**src/rtl/macro_mux_ndff_pkg.sv**
```systemverilog
// Shared types and default constants for the mux-ndff CDC launcher.
// Optional timeout support is enabled by defining MUXNDFF_TX_TIMEOUT_EN.
package macro_mux_ndff_pkg;

   typedef enum logic [1:0] {
      IDLE = 2'd0,
      REQ  = 2'd1,
      DROP = 2'd2
   } state_e;

   localparam int DEF_WIDTH          = 8;
   localparam int DEF_SYNC_STAGES    = 2;
   localparam int DEF_TIMEOUT_CYCLES = 255;

endpackage

```
**src/rtl/macro_ndff_sr.sv**
```systemverilog
// STAGES-deep flop chain bringing an asynchronous level into the clk domain.
module macro_ndff_sr #(
   parameter int STAGES = 2
) (
   input  logic clk,
   input  logic rst,
   input  logic d,
   output logic q
);

   logic [STAGES-1:0] sync_q;
   logic [STAGES-1:0] sync_d;

   always_comb begin
      sync_d = {sync_q[STAGES-2:0], d};
   end

   always_ff @(posedge clk) begin
      if (rst) begin
         sync_q <= '0;
      end else begin
         sync_q <= sync_d;
      end
   end

   assign q = sync_q[STAGES-1];

endmodule

```
**src/rtl/macro_mux_ndff_tx.sv**
```systemverilog
// Source-side launcher for the mux-ndff CDC path: 4-phase en/ack handshake with a held word.
// Define MUXNDFF_TX_TIMEOUT_EN to add the REQ/DROP wait limit and the err_timeout flag.
module macro_mux_ndff_tx
   import macro_mux_ndff_pkg::*;
#(
   parameter int MUXNDFF_WIDTH  = DEF_WIDTH,
   parameter int SYNC_STAGES    = DEF_SYNC_STAGES
`ifdef MUXNDFF_TX_TIMEOUT_EN
   ,
   parameter int TIMEOUT_CYCLES = DEF_TIMEOUT_CYCLES
`endif
) (
   input  logic                     clk,
   input  logic                     rst,
   input  logic                     in_valid,
   input  logic [MUXNDFF_WIDTH-1:0] in_data,
   output logic                     in_ready,
   input  logic                     ack_async,
   output logic                     en,
   output logic [MUXNDFF_WIDTH-1:0] data_hold,
   output logic                     done,
   output logic                     busy,
   output state_e                   dbg_state
`ifdef MUXNDFF_TX_TIMEOUT_EN
   ,
   output logic                     err_timeout
`endif
);

   // Handshake: a word moves when in_valid && in_ready at a clk edge; in_ready is high only
   // in IDLE, so upstream holds in_valid/in_data until that edge. Downstream sees en rise with
   // data_hold already stable, and en falls only after ack_sync rises.
   logic                     ack_sync;
   state_e                   state_q, state_d;
   logic                     en_q, en_d;
   logic [MUXNDFF_WIDTH-1:0] hold_q, hold_d;
   logic                     done_q, done_d;

   macro_ndff_sr #(
      .STAGES (SYNC_STAGES)
   ) u_ack_sync (
      .clk (clk),
      .rst (rst),
      .d   (ack_async),
      .q   (ack_sync)
   );

`ifdef MUXNDFF_TX_TIMEOUT_EN
   localparam int CNT_W = $clog2(TIMEOUT_CYCLES + 1);
   logic [CNT_W-1:0] cnt_q, cnt_d;
   logic             err_q, err_d;
   logic             expired;
`endif

   always_comb begin
      state_d = state_q;
      en_d    = en_q;
      hold_d  = hold_q;
      done_d  = 1'b0;
`ifdef MUXNDFF_TX_TIMEOUT_EN
      err_d   = err_q;
      cnt_d   = (state_q == IDLE) ? '0 : cnt_q + 1'b1;
      expired = (cnt_q == CNT_W'(TIMEOUT_CYCLES - 1));
`endif
      case (state_q)
         IDLE: begin
            if (in_valid) begin
               hold_d  = in_data;
               en_d    = 1'b1;
               state_d = REQ;
`ifdef MUXNDFF_TX_TIMEOUT_EN
               err_d   = 1'b0;
`endif
            end
         end
         REQ: begin
            if (ack_sync) begin
               en_d    = 1'b0;
               state_d = DROP;
`ifdef MUXNDFF_TX_TIMEOUT_EN
               cnt_d   = '0;
`endif
            end
`ifdef MUXNDFF_TX_TIMEOUT_EN
            else if (expired) begin
               en_d    = 1'b0;
               state_d = DROP;
               err_d   = 1'b1;
               cnt_d   = '0;
            end
`endif
         end
         DROP: begin
            if (!ack_sync) begin
               state_d = IDLE;
`ifdef MUXNDFF_TX_TIMEOUT_EN
               // A transfer that already timed out in REQ finishes silently.
               done_d  = !err_q;
`else
               done_d  = 1'b1;
`endif
            end
`ifdef MUXNDFF_TX_TIMEOUT_EN
            else if (expired) begin
               state_d = IDLE;
               err_d   = 1'b1;
            end
`endif
         end
         default: begin
            state_d = IDLE;
            en_d    = 1'b0;
         end
      endcase
   end

   always_ff @(posedge clk) begin
      if (rst) begin
         state_q <= IDLE;
         en_q    <= 1'b0;
         hold_q  <= '0;
         done_q  <= 1'b0;
`ifdef MUXNDFF_TX_TIMEOUT_EN
         cnt_q   <= '0;
         err_q   <= 1'b0;
`endif
      end else begin
         state_q <= state_d;
         en_q    <= en_d;
         hold_q  <= hold_d;
         done_q  <= done_d;
`ifdef MUXNDFF_TX_TIMEOUT_EN
         cnt_q   <= cnt_d;
         err_q   <= err_d;
`endif
      end
   end

   assign en        = en_q;
   assign data_hold = hold_q;
   assign done      = done_q;
   assign busy      = (state_q != IDLE);
   assign in_ready  = (state_q == IDLE);
   assign dbg_state = state_q;
`ifdef MUXNDFF_TX_TIMEOUT_EN
   assign err_timeout = err_q;
`endif

endmodule

```
**config.mk**
```make
export PLATFORM = asap7
export DESIGN_NAME = macro_mux_ndff_tx
export DESIGN_NICKNAME = d
export VERILOG_FILES = /design/src/rtl/macro_mux_ndff_pkg.sv /design/src/rtl/macro_ndff_sr.sv /design/src/rtl/macro_mux_ndff_tx.sv
export SDC_FILE = /design/constraint.sdc
export NUM_CORES = 1
export LEC_CHECK = 0
export BUFFER_PORTS_ARGS = -buffer_cell BUFx4_ASAP7_75t_R
export CAP_MARGIN = 10
export CORE_UTILIZATION = 50
export CORNER = BC
export CTS_BUF_LIST = BUFx8_ASAP7_75t_R
export DETAILED_ROUTE_END_ITERATION = 7
export GPL_ROUTABILITY_DRIVEN = 0
export HOLD_SLACK_MARGIN = 10.0
export PLACE_DENSITY = 0.81
export SETUP_SLACK_MARGIN = 20.0
export SYNTH_ARGS = -nofsm -noshare
export SYNTH_HDL_FRONTEND = slang
export SYNTH_HIERARCHICAL = 1
export SYNTH_MINIMUM_KEEP_SIZE = 0
export SYNTH_SLANG_ARGS = --single-unit
```
**constraint.sdc**
```tcl
# times in ps, capacitances in fF
create_clock -name clk -period 160 [get_ports clk]
set_input_delay 32 -clock clk [delete_from_list [all_inputs] [get_ports clk]]
set_output_delay 32 -clock clk [all_outputs]
set_load 3 [all_outputs]
```
Word-level counts from Yosys, hierarchy flattened --
Index checks and enable logic that the tools add are counted.
Storage, ports and cells: register bits 14, output and inout port bits 14, input port bits 12, word-level logic and storage cells 25
Cells by class: reductions and logical operators 6, muxes and demuxes 8, eq/ne operators 5, bitwise gates (word level) 1
Operators by type and width (number):
- 2-to-1 mux 2 bit | 3
- case mux 2 bit (3 select lines) | 1
- AND reduction 3 bit | 2
- != test 2 bit, second input constant | 2
- 2-to-1 mux 1 bit | 3
- case mux 1 bit (3 select lines) | 1
- == test 2 x 1 -> 1 bit, second input constant | 1
- == test 2 bit, second input constant | 1
- zero test 2 bit | 1
- != test 2 x 1 -> 1 bit, second input constant | 1
- AND reduction 2 bit | 1
- nonzero test 2 bit | 1
- OR reduction 2 bit | 1
- inverter 1 bit | 1

Depth between registers and ports, before layout --
Gate-level depths: netlist of the first run.
depth after elaboration 3, mapped depth 5, mapped depth without buffers 3

Modules after synthesis --
Netlist of the first run, hierarchy kept.
Modules (own cells, without submodules):
- macro_mux_ndff_tx | area each 7.698 um^2, cells an instance 59, instances 1
- macro_ndff_sr | area each 0.919 um^2, cells an instance 6, instances 1

Worst setup path before layout of the first run --
No wires, ideal clock.
path type reg-to-reg, from reg state_q[0] (netlist: dbg_state[0]), to reg hold_q[0] (netlist: data_hold[0]), slack 27.1 ps, data arrival time 117.9 ps, required time 145.0 ps, setup time 15.0 ps, stages on the path, launching flop included 6, path buffers 2, period minus slack after synthesis 132.9 ps, cell sequence DFFHQNx1 > BUFx6f > NAND3x2 > BUFx6f > AO21x1 > AND2x2
On the way: word-level cells in the longest chain between the ends 2
Ends and longest elaborated chain:
- from (decl) | RTL line macro_mux_ndff_tx.sv:34 | state_e state_q, state_d;
- from (signal assigned) | RTL line macro_mux_ndff_tx.sv:128 | state_q <= state_d;
- zero test 2 bit | RTL line macro_mux_ndff_tx.sv:65 | case (state_q)
- AND reduction 2 bit (no source line)
- to (signal assigned) | RTL line macro_mux_ndff_tx.sv:130 | hold_q <= hold_d;
- to (decl) | RTL line macro_mux_ndff_tx.sv:36 | logic [MUXNDFF_WIDTH-1:0] hold_q, hold_d;
No other way between the ends. A chain may end at the register's enable or synchronous reset.

Worst setup path in the final report of the first run --
from reg state_q[1] (netlist: dbg_state[1]), to out in_ready
On the way: word-level cells in the longest chain between the ends 1
Ends and longest elaborated chain:
- zero test 2 bit | RTL line macro_mux_ndff_tx.sv:143 | assign in_ready = (state_q == IDLE);
- to (decl) | RTL line macro_mux_ndff_tx.sv:17 | output logic in_ready,
No other way between the ends.

==> results of run 1 <==
metal layers:
metal,share of wire (%),GRT usage [%]
M2,35,10.66
M4,8.4,3.191
M6,0,0
M5,9.6,4.976
M3,46,11.24
M7,0,0
layout by cell type, fill, tap and decap left out, drive strengths merged, types with 2 or more instances in the layout:
master   n
AND2     4
BUF     41
DFFHQN  14
INV     17
NAND2    9
OA211    7
OAI21    2
area by class of cell:
class	count	area [sq um]	area share, %
tap	30	0.8748	6.390
multi-input combinational	30	3.295	24.07
inverter	17	0.8311	6.070
sequential	14	4.112	30.03
timing repair buffer	37	3.878	28.33
clock buffer	4	0.6998	5.112
power groups by stage:
stage	clock, W	combinational (W)	sequential [W]
finish	0.000159	0.0000938	0.000153
global route	0.000164	0.0000976	0.000153
CTS	0.000160	0.0000841	0.000153
detailed placement	0	0.0000781	0.000156
global placement	0	0.0000772	0.000156
floorplan	0	0.0000504	0.000154
cells by family after synthesis:
kind of cell    share of synthesized area (%)
flops                                   47.38
simple gates                            21.83
buf+inv                                 14.38
compound gates                          14.55
xor+xnor                                1.861
state kept, by name, summed over array words and instances (netlist names):
| signal | cells |
|---|---|
| dbg_state | 2 |
| u_ack_sync/sync_q | 2 |
| en | 1 |
| data_hold | 8 |
| done | 1 |
repair_timing:
action                                  in CTS  in global routing
endpoints found under the setup margin       4                  5
pin swaps                                    1                  2
hold endpoints to repair                     0                  0
setup buffers                                4                  6
gates resized for setup                     12                  5
hold buffers                                 0                  0
worst max-delay path, stage by stage (launching register included):
cell      delay (ps)
DFFHQNx2          46
NAND2x1           16
INVx1              8
BUFx4f            15
path summary, 6_finish.rpt:
path,startpoint,to,slack [ps],depth (start not counted)
hold / removal,rst,u_ack_sync/sync_q[1],12,2
setup reg to reg,dbg_state[1],data_hold[1],21,5
setup / recovery,dbg_state[1],in_ready,11,3
hold reg to reg,u_ack_sync/sync_q[0],u_ack_sync/sync_q[1],34,1
through the flow:
step / total power (W) / utilization [%] / worst slack (ps)
finish: 0.0004054 / 82.37 / 10.66
global route: 0.0004141 / 82.37 / 5.695
CTS: 0.0003961 / 78.51 / 10.23
detailed placement: 0.0002341 / 70.61 / 22.13
global placement: 0.0002331 / 70.61 / 24.34
floorplan: 0.0002045 / - / 27.10
==> impl_metrics.csv, run 1 <==
group,metric,value,unit
drt,drt_iter0_markers,5,
clock_network,insertion_delay,32,ps
yosys,ys_top_cells_by_count,"INVx1 (16), DFFHQNx1 (14), NAND2x1 (9)",
power,p_int,0.0003124,W
setup_path,path_class,"reg -> out",
yosys,synth_nets,77,
layout,design_area,13.69,sq um
layout,drive_above_1_share,58.82,%
layout,fill_cells,81,
clock_network,clock-root-buffer,"BUFx8",
clock_network,cts_inserted_buffers,3,
min_path,worstHoldPathType,"in -> reg",
floorplan,io_pins,26,
place,hpwl,118.1,microns
drt,antenna_left,0,
place,port_buffers,25,
layout,area_growth,58.88,%
sta,fin_worst_skew,0.5654,ps
floorplan,core,16.62,sq um
yosys,ys.flop_type,"DFFHQNx1",
power,clkPwrFrac,39.2,%
setup_path,crit_arrival,117,ps
power,powerDensity,29610,mW/mm^2
yosys,yosysMostFrequentCell,"INVx1",
drt,m2Wirelength,62,microns
floorplan,fp.dieH,6.151,microns
sta,drv_slew,0,
yosys,synth_top_area_share,47.38,%
sta,holdWs,12.31,ps
yosys,syn_avg_cell_area,0.1326,sq um
drt,wl_per_cell,1.348,microns
yosys,ys_types,19,
drt,wl_m4,15,microns
sta,setup-violations-final,0,
floorplan,initial_utilization,51.84,%
yosys,ys_seq_elements,14,
yosys,ys_warn_count,33,
drt,wl_m3,82,microns
sta,period_share,93.34,%
clock_network,clkTransAtPathRegs,9,ps
layout,layout.nets,115,
drt,drc,0,
power,p_leak,9.393,nW
sta,max_freq,6.696,GHz
place,dp_cells,118,
power,p_seq_share,37.6,%
sta,finalSetupTns,0,ps
flow_run,drv_cap,0,
setup_path,crit_path_end_kind,"output port",
power,combPwrFrac,23.1,%
layout,instances_no_fill,132,
setup_path,crit_fanout,3,
drt,via_per_inst,4.742,
drt,wl,178,microns
sta,rsz0062_at_grt,"yes",
yosys,synthCells,65,
clock_network,h-tree-depth,1,
clock_network,cts.path.max_buffers,2,
floorplan,rows,15,
yosys,synth_area_leader_cell,"DFFHQNx1",
run_status,status,"finished clean",
setup_path,critPathLaunchType,"register",
sta,hold_viol,0,
power,switchingPower,0.00009300,W
yosys,async_reset_ff_share,0,%
sta,slew_headroom,85.78,%
global_route,first_global_vias,649,
clock_network,cts_num_sinks,14,
global_route,grt-ovfl-total,0,
drt,first_pass_iters,3,
setup_path,required,128,ps
global_route,grt_pass1_wl,261,microns
floorplan,die-area,37.83,sq um
floorplan,die_w,6.151,microns
power,peakVddDrop,11850,uV
global_route,grt_start_max_net_pins,16,
layout,antenna_cells,0,
yosys,ys_seq_area_share,47.38,%
power,swShare,22.94,%
sta,worst_slew_pin_slew,45.49,ps
yosys,synthesis.area,8.617,sq um
drt,vias,626,
clock_network,cts_tree,"built",
yosys,ys_top_cells_by_area,"DFFHQNx1 (47%), OA211x2 (9.5%), NAND2x1 (9.1%)",
sta,fin_crit,149.3,ps
global_route,track_usage,6.029,%
place,detailed_place.area,11.74,sq um
Note: power is estimated with default switching activity, not from simulation.
==> run 2, diff against run 1 <==
CORE_UTILIZATION = 47   (was 50)
CTS_BUF_LIST = BUFx4_ASAP7_75t_R BUFx8_ASAP7_75t_R BUFx16f_ASAP7_75t_R   (was BUFx8_ASAP7_75t_R)
PLACE_DENSITY = 0.77   (was 0.81)
==> run 2 against run 1 <==
Net effect: clock skew is 0.91 ps higher; sequential share of layout area is 0.36 points higher; maximum frequency is 2.2% lower; highest routed layer unchanged; wire length is 11% lower; register-to-register slack better by 3 ps.
==> impl_metrics.csv, run 2 (synthesis gave the netlist of run 1 again) <==
group,metric,value,unit
sta,max_freq,6.548,GHz
drt,antenna_left,0,
layout,layout.nets,117,
clock_network,insertion_delay,37,ps
clock_network,cts_tree,"built",
clock_network,clkTransAtPathRegs,14,ps
place,hpwl,109.3,microns
layout,final_common_cell,"BUFx4",
clock_network,cts_inserted_buffers,3,
power,powerDensity,26800,mW/mm^2
setup_path,crit_start,"dbg_state[0]",
global_route,grt-ovfl-total,0,
drt,first_pass_iters,3,
sta,period_share,95.46,%
sta,slew_headroom,83.41,%
drt,via_per_inst,4.806,
setup_path,reg2regPathDepth,4,
flow_run,drv_cap,0,
min_path,worstHoldPathType,"in -> reg",
drt,wl,158,microns
layout,antenna_cells,0,
layout,drive_above_1_share,59.62,%
setup_path,crit_fanout,3,
floorplan,core,17.06,sq um
place,post-place-ws,15.91,ps
setup_path,crit_path_end_kind,"output port",
clock_network,h-tree-depth,1,
drt,wl_per_cell,1.179,microns
global_route,track_usage,5.301,%
floorplan,rows,15,
sta,fin_worst_skew,1.477,ps
floorplan,die_w,6.281,microns
setup_path,crit_arrival,121,ps
floorplan,die-area,39.45,sq um
setup_path,required,128,ps
floorplan,fp.dieH,6.281,microns
sta,drv_slew,0,
clock_network,cts.path.max_buffers,2,
setup_path,path_class,"reg -> out",
setup_path,r2r_slack,23,ps
layout,area_growth,57.02,%
drt,drc,0,
power,switchingPower,0.00008948,W
drt,drt_iter0_markers,10,
layout,largest_reg_flops,8,
power,p_seq_share,41.6,%
min_path,holdPathEnd,"u_ack_sync/sync_q[0]",
clock_network,cts_num_sinks,14,
min_path,worstHoldPathCells,2,
sta,hold_viol,0,
sta,rsz0062_at_grt,"yes",
min_path,hold_start,"ack_async",
sta,worst_slew_pin_slew,53.09,ps
power,clkPwrFrac,32.1,%
global_route,grt_pass1_wl,261,microns
power,swShare,24.68,%
layout,fill_cells,86,
clock_network,clock-root-buffer,"BUFx4",
setup_path,critPathLaunchType,"register",
floorplan,io_pins,26,
sta,worst_slack,7.270,ps
power,p_leak,9.195,nW
power,p_int,0.0002731,W
power,combPwrFrac,26.2,%
sta,finalSetupTns,0,ps
drt,vias,644,
sta,fin_crit,152.7,ps
setup_path,reg2reg_to,"data_hold[0]",
global_route,first_global_vias,691,
run_status,status,"finished clean",
sta,setup-violations-final,0,
layout,final_cell_mix,"BUFx4 (23), INVx1 (14), DFFHQNx1 (12), BUFx3 (12), NAND2x1 (9)",
setup_path,r2r_start,"dbg_state[1]",
power,peakVddDrop,6937,uV
global_route,grt_start_max_net_pins,16,
place,port_buffers,25,
floorplan,initial_utilization,50.51,%
==> run 2: cell count changes in the layout (fill, tap and decap cells not counted) <==
cell / before / now
BUFx2: 0 / 1
BUFx3: 9 / 12
BUFx8: 4 / 1
BUFx6f: 5 / 3
INVx2: 1 / 2
BUFx4f: 1 / 3
INVx3: 1 / 0
BUFx4: 22 / 23
==> run 2: worst max-delay path, cell delays in order, from the launching register on <==
cell and delay [ps]:
DFFHQNx2 48, NAND2x1 13, INVx1 8, BUFx4f 14
==> run 2: worst max-delay path by stage <==
| stage | to | slack (ps) | cells after the start |
|---|---|---|---|
| floorplan | data_hold[0] | 27 | 5 |
| global placement | data_hold[0] | 19 | 3 |
| detailed placement | data_hold[0] | 16 | 3 |
| CTS | in_ready | 6 | 3 |
| global route | in_ready | 3 | 3 |
| finish | in_ready | 7 | 3 |
==> run 2: repair_timing <==
action | in CTS | in global routing
setup buffers | 7 | 5
setup endpoints to repair | 5 | 10
resized for setup | 13 | 2
endpoints found under the hold margin | 1 | 0
pin swaps | 1 | 2
hold buffers | 1 | 0
==> run 2: power groups by stage <==
stage | registers, W | clock network [W] | logic [W]
final | 0.000151 | 0.000117 | 0.0000951
after global routing | 0.000151 | 0.000121 | 0.0000985
after CTS | 0.000151 | 0.000117 | 0.0000889
after detailed placement | 0.000156 | 0 | 0.0000769
after global placement | 0.000156 | 0 | 0.0000767
after floorplan | 0.000154 | 0 | 0.0000504
==> run 2: metal layers <==
layer | wire length [microns] | track usage [%] | up-vias
M3 | 66 | 9.220 | 37
M2 | 61 | 9.560 | 312
M4 | 11 | 1.856 | 19
M1 | - | - | 276
M5 | 19 | 5.901 | 0
M7 | 0 | 0 | -
M6 | 0 | 0 | 0
==> run 2: area by class of cell <==
class | count | area, sq um | share of cell area (%)
timing repair buffer | 39 | 3.951 | 29.20
tap | 30 | 0.8748 | 6.466
clock buffer | 4 | 0.4811 | 3.556
inverter | 17 | 0.8165 | 6.035
sequential | 14 | 4.112 | 30.39
multi-input combinational | 30 | 3.295 | 24.35
==> run 2: stage by stage <==
stage	instance area [sq um]	hold slack [ps]	std cells	util, %	power, W
3_3_place_gp	11.65	33.80	117	68.29	0.0002329
6_report	13.53	12.14	134	79.32	0.0003626
5_1_grt	13.53	12.16	134	79.32	0.0003709
3_5_place_dp	11.65	33.12	117	68.29	0.0002333
2_1_floorplan	8.617	27.21	65	-	0.0002045
4_1_cts	13.06	12.37	129	76.58	0.0003578
==> run 3, diff against run 2 <==
==> constraint.sdc (replaced) <==
# times in ps, capacitances in fF
create_clock -name clk -period 160 [get_ports clk]
set_input_delay 24 -clock clk [delete_from_list [all_inputs] [get_ports clk]]
set_output_delay 24 -clock clk [all_outputs]
set_load 3 [all_outputs]
==> run 3 against run 2 <==
Net effect: die area stayed put; global-route usage down 0.14 points; critical path depth increased by 1; count of clock-buffer cells in the layout is the same; total power fell by 1.4%; final area decreased by 1.6%; utilization down 1.3 points; clock power hardly changed; flip-flop and latch count did not move; final cell count down 3.0%; critical endpoint unchanged; largest power group unchanged.
==> impl_metrics.csv, run 3 (synthesis gave the netlist of run 1 again) <==
group,metric,value,unit
run_status,status,"finished clean",
global_route,track_usage,5.157,%
flow_run,drv_cap,0,
setup_path,r2r_start,"dbg_state[0]",
power,p_leak,8.895,nW
sta,worst_slew_pin_slew,44.61,ps
min_path,hold_start,"rst",
floorplan,io_pins,26,
drt,wl_per_cell,1.215,microns
floorplan,core,17.06,sq um
power,swShare,24.88,%
place,post-place-ws,16.37,ps
clock_network,cts_num_sinks,14,
clock_network,insertion_delay,37,ps
drt,drt_iter0_markers,11,
clock_network,h-tree-depth,1,
layout,drive_above_1_share,58.00,%
clock_network,cts_tree,"built",
place,port_buffers,25,
drt,vias,653,
layout,antenna_cells,0,
place,hpwl,106.8,microns
power,clkPwrFrac,32.6,%
sta,finalSetupTns,0,ps
layout,final_cell_mix,"BUFx4 (24), INVx1 (14), DFFHQNx1 (12)",
floorplan,die-area,39.45,sq um
layout,layout.nets,113,
drt,antenna_left,0,
sta,worst_slack,8.683,ps
clock_network,cts_inserted_buffers,3,
drt,via_per_inst,5.023,
layout,fill_cells,88,
sta,setup-violations-final,0,
power,peakVddDrop,6878,uV
layout,final_common_cell,"BUFx4",
layout,largest_reg_flops,8,
clock_network,cts.path.max_buffers,2,
floorplan,rows,15,
setup_path,crit_path_end_kind,"output port",
clock_network,clkTransAtPathRegs,14,ps
sta,holdWs,9.901,ps
sta,slew_headroom,86.06,%
clock_network,clock-root-buffer,"BUFx4",
sta,fin_worst_skew,1.376,ps
layout,seqCellArea,4.112,sq um
global_route,first_global_vias,640,
sta,fin_crit,151.3,ps
power,p_int,0.0002686,W
layout,finalCoreUtilization,78.03,%
layout,area_growth,54.48,%
setup_path,path_class,"reg -> out",
sta,rsz0062_at_grt,"yes",
setup_path,crit_arrival,127,ps
drt,wl,158,microns
power,p_seq_share,42.3,%
setup_path,reg2regPathDepth,5,
min_path,holdPathEnd,"u_ack_sync/sync_q[1]",
drt,first_pass_iters,2,
setup_path,crit_fanout,3,
sta,period_share,94.57,%
setup_path,r2r_slack,23,ps
setup_path,critPathLaunchType,"register",
drt,drc,0,
setup_path,required,136,ps
floorplan,initial_utilization,50.51,%
sta,hold_viol,0,
global_route,grt-ovfl-total,0,
layout,multi_input_area,3.514,sq um
min_path,worstHoldPathType,"in -> reg",
setup_path,reg2reg_to,"data_hold[1]",
power,combPwrFrac,25.1,%
sta,max_freq,6.609,GHz
min_path,worstHoldPathCells,3,
sta,drv_slew,0,
power,powerDensity,26860,mW/mm^2
floorplan,die_w,6.281,microns
power,switchingPower,0.00008896,W
global_route,grt_pass1_wl,250,microns
floorplan,fp.dieH,6.281,microns
global_route,grt_start_max_net_pins,16,
run 3: changes by cell type in the layout (fill, tap and decap cells not counted):
cell and change:
BUFx4f -1, INVx2 +1, BUFx3 -7, NAND2x1 -1
NAND3x1 +1, NAND2x2 +1, BUFx4 +1, BUFx2 +1
BUFx6f +1, INVx4 -1
run 3: layout make-up:
type,count,area share [%]
Clock buffer,4,3.614
Inverter,17,5.915
Multi-Input combinational cell,31,26.40
Sequential cell,14,30.89
Tap cell,30,6.572
Timing Repair Buffer,34,26.62
run 3: per-layer routing:
metal	wire [microns]	track usage, %
M2	65	10.40
M5	18	5.901
M4	9	1.856
M6	0	0
M3	65	7.880
M7	0	0
run 3: per-stage QoR:
step | instances | power, W | cell area (sq um)
6_report | 130 | 0.0003575 | 13.31
3_5_place_dp | 117 | 0.0002332 | 11.65
5_1_grt | 130 | 0.0003668 | 13.31
3_3_place_gp | 117 | 0.0002329 | 11.65
4_1_cts | 128 | 0.0003548 | 13.01
2_1_floorplan | 65 | 0.0002045 | 8.617
run 3: how the worst max path moves through the flow:
stage | startpoint | endpoint | slack (ps) | cells past startpoint
final | dbg_state[0] | in_ready | 9 | 4
after global routing | dbg_state[0] | in_ready | 5 | 4
after global placement | dbg_state[1] | data_hold[0] | 18 | 3
after detailed placement | dbg_state[1] | data_hold[0] | 16 | 3
after floorplan | dbg_state[0] | data_hold[0] | 27 | 5
after CTS | dbg_state[0] | in_ready | 10 | 4
run 3: power groups by stage:
stage                     clock network [W]  registers, W   logic, W
after CTS                          0.000117      0.000151  0.0000861
after detailed placement                  0      0.000156  0.0000771
after global placement                    0      0.000156  0.0000767
after global routing               0.000122      0.000152  0.0000931
after floorplan                           0      0.000154  0.0000504
final                              0.000117      0.000151  0.0000896
run 3: what timing repair did:
item                                    in CTS  in global routing
pin swaps                                    0                  2
endpoints found under the setup margin       4                  5
gates cloned                                 0                  1
hold endpoints to repair                     3                  0
setup buffers                                5                  1
resized for setup                           13                  2
hold buffers                                 2                  0
run 3: worst max-delay path: stages (launching register included):
cell,delay (ps)
DFFHQNx2,44
BUFx6f,17
NAND2x2,9
INVx2,6
BUFx6f,13
